## src/rtl/ibex_fetch_req_ctrl.sv

```systemverilog
// IF-stage prefetch request sequencer: issues word-aligned instruction-bus
// requests, bounds outstanding traffic and drops responses made stale by a redirect.

module ibex_fetch_req_ctrl_sva #(
  parameter int unsigned NumOutstanding = 2,
  parameter int unsigned CntW           = 2
) (
  input  logic            clk_i,
  input  logic            rst_ni,
  input  logic [CntW-1:0] out_q_i,
  input  logic [CntW-1:0] disc_q_i,
  input  logic            retire_i,
  input  logic            instr_req_i,
  input  logic            instr_gnt_i,
  input  logic [31:0]     instr_addr_i
);

  localparam logic [CntW-1:0] MaxOut = CntW'(NumOutstanding);

  a_no_orphan_retire: assert property (@(posedge clk_i) disable iff (!rst_ni)
    retire_i |-> (out_q_i != {CntW{1'b0}}));

  a_out_bound: assert property (@(posedge clk_i) disable iff (!rst_ni)
    out_q_i <= MaxOut);

  a_disc_bound: assert property (@(posedge clk_i) disable iff (!rst_ni)
    disc_q_i <= out_q_i);

  a_addr_aligned: assert property (@(posedge clk_i) disable iff (!rst_ni)
    instr_addr_i[1:0] == 2'b00);

  a_req_stable: assert property (@(posedge clk_i) disable iff (!rst_ni)
    (instr_req_i && !instr_gnt_i) |=> (instr_req_i && $stable(instr_addr_i)));

endmodule

module ibex_fetch_req_ctrl #(
  parameter int unsigned NumOutstanding = 2,
  localparam int unsigned CntW = $clog2(NumOutstanding + 1)
) (
  input  logic            clk_i,
  input  logic            rst_ni,
  input  logic [31:0]     boot_addr_i,
  input  logic            req_i,
  input  logic            branch_i,
  input  logic [31:0]     branch_addr_i,
  input  logic [CntW-1:0] fifo_space_i,
  output logic            instr_req_o,
  output logic [31:0]     instr_addr_o,
  input  logic            instr_gnt_i,
  input  logic            instr_rvalid_i,
  input  logic            instr_bus_err_i,
  output logic            resp_valid_o,
  output logic            resp_err_o,
  output logic [31:0]     resp_addr_o,
  output logic            busy_o
);

  typedef enum logic [0:0] {
    IDLE     = 1'b0,
    WAIT_GNT = 1'b1
  } state_e;

  localparam logic [CntW-1:0] MaxOut = CntW'(NumOutstanding);

  state_e          state_q, state_d;
  logic [CntW-1:0] out_q, out_d;
  logic [CntW-1:0] disc_q, disc_d;
  logic            branch_pend_q, branch_pend_d;
  logic [31:0]     fetch_addr_q, fetch_addr_d;
  logic [31:0]     resp_addr_q, resp_addr_d;
  logic [31:0]     branch_addr_q, branch_addr_d;

  logic [31:0]     branch_tgt_s;
  logic [31:0]     boot_fetch_s;
  logic [CntW-1:0] in_fifo_s;
  logic            can_issue_s;
  logic            req_s;
  logic            issue_s;
  logic            retire_s;
  logic            resp_valid_s;
  logic            unused_addr_bits_s;

  assign branch_tgt_s       = {branch_addr_i[31:2], 2'b00};
  assign boot_fetch_s       = {boot_addr_i[31:8], 8'h80};
  assign unused_addr_bits_s = ^{boot_addr_i[7:0], branch_addr_i[1:0]};

  // Words still owed to the FIFO exclude the ones that will be discarded.
  assign in_fifo_s    = out_q - disc_q;
  assign can_issue_s  = (out_q < MaxOut) && (fifo_space_i > in_fifo_s);
  assign issue_s      = req_s & instr_gnt_i;
  assign retire_s     = instr_rvalid_i;
  assign resp_valid_s = rst_ni & retire_s & (disc_q == {CntW{1'b0}}) & ~branch_i;

  // Bus request: a held request never depends on grant or redirect.
  always_comb begin
    req_s = 1'b0;
    case (state_q)
      IDLE:     req_s = rst_ni & req_i & can_issue_s & ~branch_i;
      WAIT_GNT: req_s = rst_ni;
      default:  req_s = 1'b0;
    endcase
  end

  // Fetch address sequencing and the redirect held back behind a pending grant.
  always_comb begin
    state_d       = state_q;
    fetch_addr_d  = fetch_addr_q;
    branch_pend_d = branch_pend_q;
    branch_addr_d = branch_addr_q;
    case (state_q)
      IDLE: begin
        if (branch_i) begin
          fetch_addr_d = branch_tgt_s;
        end else if (issue_s) begin
          fetch_addr_d = fetch_addr_q + 32'd4;
        end else if (req_s) begin
          state_d = WAIT_GNT;
        end else begin
          state_d = IDLE;
        end
      end
      WAIT_GNT: begin
        if (issue_s) begin
          state_d       = IDLE;
          branch_pend_d = 1'b0;
          if (branch_i) begin
            fetch_addr_d = branch_tgt_s;
          end else if (branch_pend_q) begin
            fetch_addr_d = branch_addr_q;
          end else begin
            fetch_addr_d = fetch_addr_q + 32'd4;
          end
        end else if (branch_i) begin
          branch_pend_d = 1'b1;
          branch_addr_d = branch_tgt_s;
        end else begin
          state_d = WAIT_GNT;
        end
      end
      default: begin
        state_d = IDLE;
      end
    endcase
  end

  // Outstanding / discard accounting; a redirect marks every in-flight word stale.
  always_comb begin
    out_d  = out_q + CntW'(issue_s) - CntW'(retire_s);
    disc_d = disc_q;
    if (branch_i || (issue_s && branch_pend_q)) begin
      disc_d = out_d;
    end else if (retire_s && (disc_q != {CntW{1'b0}})) begin
      disc_d = disc_q - CntW'(1'b1);
    end else begin
      disc_d = disc_q;
    end
  end

  // Address tag for the next word handed to the FIFO.
  always_comb begin
    resp_addr_d = resp_addr_q;
    if (branch_i) begin
      resp_addr_d = branch_tgt_s;
    end else if (resp_valid_s) begin
      resp_addr_d = resp_addr_q + 32'd4;
    end else begin
      resp_addr_d = resp_addr_q;
    end
  end

  // State registers with synchronous active-low reset.
  always_ff @(posedge clk_i) begin
    if (!rst_ni) begin
      state_q       <= IDLE;
      out_q         <= {CntW{1'b0}};
      disc_q        <= {CntW{1'b0}};
      branch_pend_q <= 1'b0;
      fetch_addr_q  <= boot_fetch_s;
      resp_addr_q   <= boot_fetch_s;
      branch_addr_q <= 32'h0000_0000;
    end else begin
      state_q       <= state_d;
      out_q         <= out_d;
      disc_q        <= disc_d;
      branch_pend_q <= branch_pend_d;
      fetch_addr_q  <= fetch_addr_d;
      resp_addr_q   <= resp_addr_d;
      branch_addr_q <= branch_addr_d;
    end
  end

  assign instr_req_o  = req_s;
  assign instr_addr_o = fetch_addr_q;
  assign resp_valid_o = resp_valid_s;
  assign resp_err_o   = resp_valid_s & instr_bus_err_i;
  assign resp_addr_o  = resp_addr_q;
  assign busy_o       = rst_ni & ((state_q == WAIT_GNT) | (out_q != {CntW{1'b0}}));

  ibex_fetch_req_ctrl_sva #(
    .NumOutstanding (NumOutstanding),
    .CntW           (CntW)
  ) u_sva (
    .clk_i        (clk_i),
    .rst_ni       (rst_ni),
    .out_q_i      (out_q),
    .disc_q_i     (disc_q),
    .retire_i     (retire_s),
    .instr_req_i  (req_s),
    .instr_gnt_i  (instr_gnt_i),
    .instr_addr_i (fetch_addr_q)
  );

endmodule
```

## config.mk

```make
export PLATFORM = asap7
export DESIGN_NAME = ibex_fetch_req_ctrl
export DESIGN_NICKNAME = d
export VERILOG_FILES = /design/src/rtl/ibex_fetch_req_ctrl.sv
export SDC_FILE = /design/constraint.sdc
export NUM_CORES = 1
export LEC_CHECK = 0
export BUFFER_PORTS_ARGS = -buffer_cell BUFx2_ASAP7_75t_R
export CORE_ASPECT_RATIO = 0.8
export CORE_UTILIZATION = 55
export CORNER = BC
export CTS_BUF_LIST = BUFx8_ASAP7_75t_R
export DETAILED_ROUTE_END_ITERATION = 8
export GPL_ROUTABILITY_DRIVEN = 0
export HOLD_SLACK_MARGIN = 12.0
export MAX_ROUTING_LAYER = M5
export PLACE_DENSITY = 0.81
export SLEW_MARGIN = 25
export SYNTH_ARGS = -nofsm -noshare
export SYNTH_HDL_FRONTEND = slang
export SYNTH_SLANG_ARGS = --single-unit
```

## constraint.sdc

```tcl
# times in ps, capacitances in fF
create_clock -name clk_i -period 660 [get_ports clk_i]
set_input_delay 66 -clock clk_i [delete_from_list [all_inputs] [get_ports clk_i]]
set_output_delay 66 -clock clk_i [all_outputs]
set_load 5 [all_outputs]
```

# --- Word level (Yosys, flattened, before mapping) ---
# Cells that the tools add are included.
totals:
  register_bits: 100
  word_cells: 72
op_classes:
  n_addsub: 6
  magnitude_cmp: 2
  n_eq_ne: 5
  muxes: 20
  n_bitwise: 14
  n_reduce_logical: 15
op_table:
  columns: ["operator", "n"]
  rows:
  - ["$mux W32", 9]
  - ["$add A32 B3 Y32 const B", 2]
  - ["$pmux W32 S2", 1]
  - ["$reduce_bool A2 Y1", 5]
  - ["$and A1 B1 Y1", 9]
  - ["$mux W1", 6]
  - ["$reduce_and A2 Y1", 3]
  - ["$mux W2", 2]
  - ["$ne A4 B4 Y1 const B", 1]
  - ["$not A1 Y1", 4]
  - ["$pmux W1 S2", 2]
  - ["$logic_and A1 B1 Y1", 3]
  - ["$ne A3 B1 Y1 const B", 1]
  - ["$ne A3 B2 Y1 const B", 1]
  - ["$ne A3 B3 Y1 const B", 1]
  - ["$reduce_and A3 Y1", 1]
  - ["$add A2 B1 Y2", 1]
  - ["$gt A2 B2 Y1", 1]
  - ["$logic_not A2 Y1", 1]
  - ["$lt A2 B2 Y1 const B", 1]
  - ["$ne A2 B1 Y1 const B", 1]
  - ["$reduce_or A2 Y1", 1]
  - ["$sub A2 B1 Y2", 1]
  - ["$sub A2 B1 Y2 const B", 1]
  - ["3 further kinds", 3]

# --- Depth between registers and ports, before layout ---
# Gate-level depths: netlist of run 1.
logic_depth:
  word_depth: 11
  mapped_depth: 10
  mapped_depth_nobuf: 7

# --- Worst setup path after synthesis of run 1 ---
# No wires, ideal clock.
synth_path:
  path_type: "input to register"
  start: "input rst_ni"
  end: "register branch_addr_q[2]"
  arrival_ps: 266.2
  t_required_ps: 644.8
  setup_slack_ps: 378.6
  cell_stages: 10
  n_path_buf: 4
  cell_sequence: "BUFx2 AND5x1 OA211x2 AO21x1 BUFx2 AO21x1 BUFx2 BUFx2 NAND2x1 OA211x2"
synth_between:
  elab_chain_cells: 7
synth_rtl:
  columns: ["item", "line", "text"]
  rows:
  - ["start: declaration", "42", "input logic rst_ni,"]
  - ["$and A1 B1 Y1 (3 in series)", "99", "IDLE: req_s = rst_ni & req_i & can_issue_s & ~branch_i;"]
  - ["$pmux W1 S2 (*)", "98", "case (state_q)"]
  - ["via instr_req_o", "48", "output logic instr_req_o,"]
  - ["$and A1 B1 Y1 (*)", "91", "assign issue_s = req_s & instr_gnt_i;"]
  - ["$not A1 Y1 (no line) (*)", null, null]
  - ["$reduce_and A3 Y1 (no line) (*)", null, null]
  - ["end signal: assignment", "189", "branch_addr_q <= branch_addr_d;"]
  - ["end: declaration", "72", "logic [31:0] branch_addr_q, branch_addr_d;"]
# Mark *: on every way through the listed nets, which the timed path passes. The rest lies on a longest branch.
# A chain may end at the register's enable or synchronous reset.

# --- Final worst setup path of run 1 ---
layout_path:
  start: "input branch_i"
  end: "register fetch_addr_q[26] (netlist: instr_addr_o[26])"
layout_between:
  elab_chain_cells: 6
layout_rtl:
  columns: ["item", "line", "text"]
  rows:
  - ["start: declaration", "45", "input logic branch_i,"]
  - ["$not A1 Y1", "99", null]
  - ["$and A1 B1 Y1", "99", null]
  - ["$pmux W1 S2", "98", null]
  - ["$and A1 B1 Y1", "91", null]
  - ["$ne A4 B4 Y1 (no line) or $ne A3 B2 Y1 (tied branches)", null, null]
  - ["$reduce_and A2 Y1 (no line)", null, null]
  - ["end signal: assignment", "179", "fetch_addr_q <= boot_fetch_s;"]
  - ["end signal: assignment", "187", "fetch_addr_q <= fetch_addr_d;"]
  - ["end: declaration", "70", "logic [31:0] fetch_addr_q, fetch_addr_d;"]
# Parallel ways exist; a longest one is shown, timed or not. The select of a mux whose other input is x is not followed.

==> results.ini, run 1 <==
[worst_setup_path]
crit_top_cell = OA211x2
reg2reg_depth = 6
rrSetupSlack_ps = 327
r2r-end = instr_addr_o[26]$_DFFE_PP_
crit_arrival_ps = 439
cp-end-kind = register
crit_chain = BUFx2 > INVx2 > AND5x1 > OA211x2 > NAND2x1 > AO32x1 > OA211x2 > AOI21x1
cp.required_ps = 692
critical_path_class = in2reg
cpPeakStageDelay_ps = 96
worstReg2RegStart = state_q$_SDFF_PN0_
cp_slowest_cell = AO32x1
critPathMaxFanout = 41
start_kind = input pin

[synthesis]
synthDistinctLibCells = 41
synth_area_um2 = 88.2
ys_seq_elements = 98
ys_seq_area_frac = 0.324
syn_area_per_cell_um2 = 0.119
netlist_instances = 744
yosys_warnings = 1

[cells_and_area]
nNetsFinal = 904
antenna_cells = 0
n_fill_cell = 864
area_delta_synth_final_pct = 10.8
drive_gt1_frac = 0.370
layoutNonFillerInstCount = 917

[grt]
grt_overflow = 0
grt_first_pass_wirelength_mm = 3.25
grt_max_degree = 81
track_usage = 0.152
first_global_vias = 6354

[floorplanning]
die_w_um = 16.2
die_area_um2 = 215
core_um2 = 156
start_util = 0.566
rows = 41
die_h_um = 13.3
ios = 141

[power]
powerDensity_nw_per_um2 = 6450
power_leakage_uw = 0.0587
p_sw_uw = 214
intPower_uw = 416
p_clk_frac = 0.243
comb_power_share = 0.305
switching_share = 0.339
seq_power_share = 0.452
peakVddDrop_v = 0.00219

[timing]
final.setup.worst_slack_ps = 254
worstMarginPinSlew_ps = 216
max_clock_freq_mhz = 2460
rsz0062_at_grt = false
post-route-min-period_ps = 406
holdWs_ps = 38.0
finalCritPeriodShare = 0.616
hold_viol = 0
drv_slew = 0
relSlewSlack = 0.326
finalSetupViolations = 0
fin_skew_ps = 3.23
setup_tns_ps = 0

[cts]
cts_buffer_depth = 2
postCtsHoldBufs = 0
cts_setup_buffers = 0
cts_tree = built
htreeDepth = 3
path_clk_slew_ps = 16
cts_resized = 0
cts-root-buf = BUFx8
clock_latency_ps = 43
cts-buffers-inserted = 9
cts.sinks = 98

[detailed_routing]
totalWireLength_mm = 2.13
antenna_left = 0
drt_pre_antenna_iters = 4
num_vias = 7350
viasPerCell = 8.02
m3_length_um = 931
drtIter0Drc = 206
top_layer = M5
m4_length_um = 269
drcViolationCount = 0
wl_m2_um = 838
wl_per_cell_um = 2.32

[flow_run]
maxCapViolCount = 0

[place]
place_inst = 902
port_buffers = 128
dp_slack_ps = 215
hpwl_mm = 1.56

[min_path]
holdPathEnd = instr_addr_o[1]$_SDFFE_PN0P_
worst_hold_startpoint = instr_addr_o[1]$_SDFFE_PN0P_
min_path_type = reg2reg
min_path_cells = 1

[outcome]
status = finished, final reports clean

## worst max path at each step
stage               startpoint                             to  cells after the start
global placement      branch_i     instr_addr_o[26]$_DFFE_PP_                      8
global route          branch_i     instr_addr_o[26]$_DFFE_PP_                      8
CTS                   branch_i     instr_addr_o[26]$_DFFE_PP_                      8
finish                branch_i     instr_addr_o[26]$_DFFE_PP_                      8
detailed placement    branch_i     instr_addr_o[26]$_DFFE_PP_                      8
floorplan               rst_ni  branch_addr_q[2]$_SDFFE_PN0P_                     10
## layout make-up
type | instances | area, um^2 | share of cell area
Sequential cell | 98 | 28.6 | 0.292
Tie cell | 2 | 0.0875 | 0.000895
Clock inverter | 5 | 0.365 | 0.00373
Tap cell | 82 | 2.39 | 0.0245
Inverter | 91 | 3.99 | 0.0409
Multi-Input combinational cell | 500 | 51.2 | 0.523
Timing Repair Buffer | 129 | 9.42 | 0.0963
Clock buffer | 10 | 1.75 | 0.0179
## stage by stage
step,utilization,cell area [um^2],power [uW]
after detailed placement,0.613,95.6,483
after CTS,0.627,97.8,630
final,0.627,97.8,630
after floorplan,-,88.3,440
after global routing,0.627,97.8,646
after global placement,0.613,95.6,480
## synthesized netlist by cell type, drive strengths merged
library cell	count	area share
OA21	40	0.046
NAND3	1	0.0018
AND5	2	0.0026
AO31	1	0.0026
AOI21	23	0.030
AO21	70	0.069
OAI21	11	0.015
INV	91	0.045
OR2	15	0.016
OA22	1	0.0017
OR4	23	0.027
AND3	40	0.040
AOI221	1	0.0023
NOR2	41	0.041
XOR2	1	0.0018
AO221	7	0.012
AND4	1	0.0012
DFFHQN	98	0.32
NAND2	52	0.052
TIELO	1	0.00050
XNOR2	18	0.033
OR5	9	0.012
OA211	58	0.077
AOI211	1	0.0020
OAI22	5	0.0083
AOI22	6	0.0099
MAJ	1	0.0015
AO22	1	0.0015
BUF	54	0.051
OR3	42	0.043
AO32	8	0.011
AND2	21	0.021
## layer usage
metal | up-vias | track usage
M1 | 2760 | -
M2 | 3890 | 0.301
M3 | 603 | 0.207
M4 | 97 | 0.0311
M5 | 0 | 0.0331
M6 | 0 | -
M7 | - | -
## state kept, by name, indices dropped and copies added (netlist names)
name	count
resp_addr_o	30
state_q	1
instr_addr_o	32
out_q	2
branch_pend_q	1
branch_addr_q	30
disc_q	2
## cell families after synthesis
group / after synthesis / share of synthesized area
and+or+nand+nor: 247 / 0.256
AOI/OAI and AO/OA: 233 / 0.288
buffers and inverters: 145 / 0.0958
DFF: 98 / 0.324
xor gates and xnor gates: 19 / 0.0349
adders and majority gates: 1 / 0.00149
other: 1 / 0.000496
## power by group through the flow
stage	sequential (uW)	clock (uW)	combinational [uW]
after floorplan	286	0	154
after global placement	290	0	190
after detailed placement	291	0	191
after CTS	284	154	192
after global routing	286	160	199
final	285	153	192
## critical path: cells and delay by family
kind	cells	cell delay, ps
AO/OA/AOI/OAI	4	200
buffers and inverters	2	101
AND/OR/NAND/NOR	2	50
## layout by cell type, fill, tap and decap left out, drive strengths merged, types with 40 or more instances in the layout
| master | instances |
|---|---|
| OA21 | 40 |
| INV | 96 |
| OR3 | 42 |
| OA211 | 58 |
| AO21 | 70 |
| AND3 | 40 |
| NOR2 | 41 |
| DFFHQN | 98 |
| BUF | 139 |
| NAND2 | 52 |
Note: power is estimated with default switching activity, not from simulation.
==> run 2: changes to the inputs <==
--- a/config.mk
+++ b/config.mk
@@ -7,14 +7,14 @@
 export LEC_CHECK = 0
 export BUFFER_PORTS_ARGS = -buffer_cell BUFx2_ASAP7_75t_R
 export CORE_ASPECT_RATIO = 0.8
-export CORE_UTILIZATION = 55
+export CORE_UTILIZATION = 52
 export CORNER = BC
 export CTS_BUF_LIST = BUFx8_ASAP7_75t_R
 export DETAILED_ROUTE_END_ITERATION = 8
 export GPL_ROUTABILITY_DRIVEN = 0
 export HOLD_SLACK_MARGIN = 12.0
 export MAX_ROUTING_LAYER = M5
-export PLACE_DENSITY = 0.81
+export PLACE_DENSITY = 0.8
 export SLEW_MARGIN = 25
 export SYNTH_ARGS = -nofsm -noshare
 export SYNTH_HDL_FRONTEND = slang
==> constraint.sdc (replaced) <==
# times in ps, capacitances in fF
create_clock -name clk_i -period 329 [get_ports clk_i]
set_input_delay 32.9 -clock clk_i [delete_from_list [all_inputs] [get_ports clk_i]]
set_output_delay 32.9 -clock clk_i [all_outputs]
set_load 5 [all_outputs]
==> results.ini, run 2 (same netlist as run 1, synthesis figures left out) <==
[outcome]
status = finished, final reports clean

[flow_run]
maxCapViolCount = 0  ; unchanged

[min_path]
min_path_type = in2reg
min_path_cells = 2  ; +1
worst_hold_startpoint = branch_addr_i[7]
holdPathEnd = branch_addr_q[7]$_SDFFE_PN0P_

[cts]
cts_buffer_depth = 2  ; unchanged
cts.sinks = 98  ; unchanged
htreeDepth = 3  ; unchanged
cts-root-buf = BUFx8
cts_setup_buffers = 0  ; unchanged
cts-buffers-inserted = 9  ; unchanged
clock_latency_ps = 44  ; about the same
cts_resized = 0  ; unchanged
path_clk_slew_ps = 15  ; about the same
cts_tree = built

[detailed_routing]
antenna_left = 0  ; unchanged
m4_length_um = 287  ; +6.7%
num_vias = 7425  ; +1.0%
viasPerCell = 7.71  ; -3.8%
wl_m2_um = 853  ; +1.8%
totalWireLength_mm = 2.10  ; -1.4%
drt_pre_antenna_iters = 4  ; unchanged
top_layer = M5
drtIter0Drc = 228  ; +11%
wl_per_cell_um = 2.18  ; -6.1%
drcViolationCount = 0  ; unchanged
m3_length_um = 853  ; -8.4%

[timing]
fin_skew_ps = 3.78  ; +0.551 ps
final.setup.worst_slack_ps = 33.4  ; -220 ps
finalSetupViolations = 0  ; unchanged
post-route-min-period_ps = 296
max_clock_freq_mhz = 3380
hold_viol = 0  ; unchanged
setup_tns_ps = 0  ; unchanged
drv_slew = 0  ; unchanged
rsz0062_at_grt = false
finalCritPeriodShare = 0.899
worstMarginPinSlew_ps = 106  ; -110 ps
relSlewSlack = 0.670  ; +0.344

[cells_and_area]
drive_gt1_frac = 0.402  ; +0.0315
layout_common_cells = BUFx2 (158), DFFHQNx1 (98), INVx1 (90)
area_delta_synth_final_pct = 15.0
utilization = 0.616  ; -0.0107
largest_register_ffs = 32  ; unchanged
antenna_cells = 0  ; unchanged
nNetsFinal = 947  ; +4.8%
layout_commonest_cell = BUFx2

[grt]
track_usage = 0.145  ; -0.00687
grt_max_degree = 80  ; -1.2%
grt_overflow = 0  ; unchanged
grt_first_pass_wirelength_mm = 3.22  ; -1.1%
first_global_vias = 6341  ; -0.20%

[power]
power_leakage_uw = 0.0617  ; +5.1%
peakVddDrop_v = 0.00570  ; +160%
finalPower_uw = 1280  ; +100%
powerDensity_nw_per_um2 = 12700  ; +96%

[worst_setup_path]
reg2reg_depth = 7  ; +1
critPathMaxFanout = 8  ; -80%
crit_chain = OR5x1 > OR3x1 > OR4x2 > OR3x2 > OR4x1 > OA211x2 > OAI22x1
cp_slowest_cell = DFFHQNx1
cp-startpoint = instr_addr_o[2]$_SDFFE_PN0P_
path_delay_family = simple AND/OR/NAND/NOR gates
cpPeakStageDelay_ps = 52  ; -43 ps
r2r-end = instr_addr_o[27]$_DFFE_PP_
cp-end-kind = register
worstReg2RegStart = instr_addr_o[2]$_SDFFE_PN0P_
cp.required_ps = 361  ; -332 ps
cp_num_buf_inv = 0  ; -2
start_kind = register
critical_path_class = reg2reg
rrSetupSlack_ps = 33  ; -293 ps
crit_arrival_ps = 327  ; -112 ps

[floorplanning]
die_area_um2 = 226  ; +5.0%
core_um2 = 165  ; +5.6%
die_h_um = 13.7  ; +2.4%
start_util = 0.536  ; -0.0299
die_w_um = 16.6  ; +2.5%
rows = 42  ; +2.4%
ios = 141  ; unchanged

[place]
dp_slack_ps = 38.9  ; -176 ps
hpwl_mm = 1.55  ; -0.29%
port_buffers = 128  ; unchanged

[run 2: changes by cell type in the layout (fill, tap and decap cells not counted)]
cell	previous run	this run
BUFx2	128	158
BUFx3	1	11
BUFx6f	0	3
INVx2	4	3
INVx3	1	2
INVx6	1	2
[run 2: routing by layer]
metal  vias to the layer above  track usage
M1                        2847            -
M2                        3840        0.289
M3                         633        0.188
M4                         105       0.0358
M5                           0       0.0340
M6                           0            -
M7                           -            -
[run 2: how the worst max path moves through the flow]
stage	to	cells after the start
6_report	instr_addr_o[27]$_DFFE_PP_	7
3_3_place_gp	instr_addr_o[27]$_DFFE_PP_	7
3_5_place_dp	instr_addr_o[27]$_DFFE_PP_	7
5_1_grt	instr_addr_o[27]$_DFFE_PP_	7
4_1_cts	instr_addr_o[27]$_DFFE_PP_	7
2_1_floorplan	instr_addr_o[27]$_DFFE_PP_	8
[run 2: layout make-up]
type	instances	area, um^2
clock buffers	10	1.75
clock inverters	6	0.496
fillers	911	63.3
inverters	91	3.99
multi-input cells	500	51.2
flip-flops and latches	98	28.6
well taps	84	2.45
tie cells	2	0.0875
repair buffers	172	12.9
[run 2: per-stage QoR]
stage	instances	hold slack (ps)	instance area, um^2
6_report	963	13.4	101
2_1_floorplan	745	35.8	88.3
3_5_place_dp	917	36.7	97.0
3_3_place_gp	917	36.8	97.0
4_1_cts	963	12.2	101
5_1_grt	963	12.3	101
[run 2: what timing repair did]
item                                    4_1_cts  5_1_grt
endpoints found under the setup margin        0        0
hold buffers                                 30        0
endpoints found under the hold margin        30        0
[run 2: report_power, final]
part	leakage (uW)	switching (uW)	total [uW]	internal, uW
logic	0.0442	209	393	184
clock network	0.00188	172	321	148
registers	0.0156	57.5	570	512
total	0.0617	439	1280	845
[run 2: worst reg2reg max path, stage by stage (launching register included)]
cell      delay, ps
DFFHQNx1         52
OR5x1            43
OR3x1            41
OR4x2            48
OR3x2            33
OR4x1            28
OA211x2          28
OAI22x1          11
==> run 3: changes to the inputs <==
--- a/config.mk
+++ b/config.mk
@@ -12,6 +12,7 @@
 export CTS_BUF_LIST = BUFx8_ASAP7_75t_R
 export DETAILED_ROUTE_END_ITERATION = 8
 export GPL_ROUTABILITY_DRIVEN = 0
+export GPL_TIMING_DRIVEN = 0
 export HOLD_SLACK_MARGIN = 12.0
 export MAX_ROUTING_LAYER = M5
 export PLACE_DENSITY = 0.8
==> results.ini, run 3 (same netlist as run 1, synthesis figures left out) <==
[outcome]
status = finished, final reports clean

[worst_setup_path]
cp-startpoint = instr_addr_o[2]$_SDFFE_PN0P_
start_kind = register
worstReg2RegStart = instr_addr_o[2]$_SDFFE_PN0P_
critical_path_class = reg2reg
r2r-end = instr_addr_o[27]$_DFFE_PP_
reg2reg_depth = 8  ; +1
cp-end-kind = register
cp.required_ps = 361  ; about the same
critPathMaxFanout = 8  ; unchanged
crit_arrival_ps = 321  ; -6 ps
crit_end = instr_addr_o[27]$_DFFE_PP_
rrSetupSlack_ps = 39  ; +6 ps

[cts]
cts-buffers-inserted = 9  ; unchanged
cts_buffer_depth = 2  ; unchanged
cts_setup_buffers = 0  ; unchanged
cts_resized = 0  ; unchanged
clock_latency_ps = 43  ; about the same
path_clk_slew_ps = 15  ; about the same
postCtsHoldBufs = 23  ; -23%
htreeDepth = 3  ; unchanged
cts.sinks = 98  ; unchanged
cts_tree = built
cts-root-buf = BUFx8

[floorplanning]
ios = 141  ; unchanged
rows = 42  ; unchanged
core_um2 = 165  ; unchanged
die_w_um = 16.6  ; unchanged
die_h_um = 13.7  ; unchanged
die_area_um2 = 226  ; unchanged
start_util = 0.536  ; unchanged

[detailed_routing]
totalWireLength_mm = 2.33  ; +11%
drcViolationCount = 0  ; unchanged
viasPerCell = 7.77  ; +0.81%
antenna_left = 0  ; unchanged
num_vias = 7765  ; +4.6%
drtIter0Drc = 159  ; -30%
drt_pre_antenna_iters = 4  ; unchanged
wl_per_cell_um = 2.33  ; +6.9%

[timing]
post-route-min-period_ps = 290  ; -6.02 ps
fin_skew_ps = 2.81  ; -0.966 ps
rsz0062_at_grt = false
worstMarginPinSlew_ps = 62.9  ; -42.6 ps
finalCritPeriodShare = 0.880  ; -0.0183
finalSetupViolations = 0  ; unchanged
setup_tns_ps = 0  ; unchanged
max_clock_freq_mhz = 3450  ; +2.1%
drv_slew = 0  ; unchanged
hold_viol = 0  ; unchanged
final.setup.worst_slack_ps = 39.4  ; +6.02 ps
relSlewSlack = 0.803  ; +0.133

[cells_and_area]
utilization = 0.632  ; +0.0162
nNetsFinal = 983  ; +3.8%
layout_common_cells = BUFx2 (198), DFFHQNx1 (98), INVx1 (92)
layoutNonFillerInstCount = 999  ; +3.7%
area_delta_synth_final_pct = 18.0
layout_commonest_cell = BUFx2
drive_gt1_frac = 0.422  ; +0.0203
largest_register_ffs = 32  ; unchanged
antenna_cells = 0  ; unchanged

[grt]
grt_max_degree = 16  ; -80%
grt_overflow = 0  ; unchanged
first_global_vias = 6728  ; +6.1%
grt_first_pass_wirelength_mm = 3.48  ; +8.1%
track_usage = 0.159  ; +0.0145

[power]
power_leakage_uw = 0.0642  ; +4.1%
finalPower_uw = 1290  ; +0.14%
powerDensity_nw_per_um2 = 12300  ; -2.4%
peakVddDrop_v = 0.00546  ; -4.4%

[place]
dp_slack_ps = 44.8  ; +5.81 ps
port_buffers = 126  ; -1.6%
hpwl_mm = 1.78  ; +15%
place_inst = 955  ; +4.1%

[min_path]
min_path_type = in2reg

[flow_run]
maxCapViolCount = 0  ; unchanged

## run 3: critical path, cell delays in order (launching register included)
cell,delay [ps]
DFFHQNx1,53
OR5x1,42
OR3x1,26
BUFx6f,16
OR4x2,40
OR3x2,32
OR4x1,27
OA211x2,28
OAI22x1,11
## run 3: how the worst min path moves through the flow
| stage | slack, ps | from | depth (start not counted) | to |
|---|---|---|---|---|
| finish | 12 | branch_addr_i[3] | 2 | branch_addr_q[3]$_SDFFE_PN0P_ |
| global route | 12 | branch_addr_i[3] | 2 | branch_addr_q[3]$_SDFFE_PN0P_ |
| CTS | 12 | branch_addr_i[8] | 2 | branch_addr_q[8]$_SDFFE_PN0P_ |
| detailed placement | 37 | instr_addr_o[0]$_SDFFE_PN0P_ | 1 | instr_addr_o[0]$_SDFFE_PN0P_ |
| global placement | 37 | instr_addr_o[13]$_DFFE_PP_ | 1 | instr_addr_o[13]$_DFFE_PP_ |
| floorplan | 36 | instr_addr_o[0]$_SDFFE_PN0P_ | 1 | instr_addr_o[0]$_SDFFE_PN0P_ |
## run 3: per-stage QoR
stage / instance area [um^2] / hold slack [ps]
finish: 104 / 12.2
global route: 104 / 12.1
CTS: 104 / 12.0
detailed placement: 99.9 / 36.7
global placement: 99.9 / 37.0
floorplan: 88.3 / 35.8
## run 3: power by group
part | internal (uW) | switching [uW] | leakage [uW]
sequential | 513 | 54.2 | 0.0156
clock | 146 | 163 | 0.00178
combinational | 191 | 219 | 0.0468
total | 849 | 436 | 0.0642
## run 3: metal layers
metal  up-vias  track usage  routed length [um]
M1        2919            -                   -
M2        3978        0.305                 893
M3         736        0.215                 966
M4         132       0.0443                 352
M5           0       0.0360                 113
M6           0            -                   0
M7           -            -                   0
## run 3: final cells by class
class / instances / area (um^2)
Buffer: 54 / 4.46
Clock buffer: 10 / 1.75
Clock inverter: 6 / 0.408
Fill cell: 917 / 60.6
Inverter: 91 / 3.99
Multi-Input combinational cell: 500 / 51.2
Sequential cell: 98 / 28.6
Tap cell: 84 / 2.45
Tie cell: 2 / 0.0875
Timing Repair Buffer: 154 / 11.2
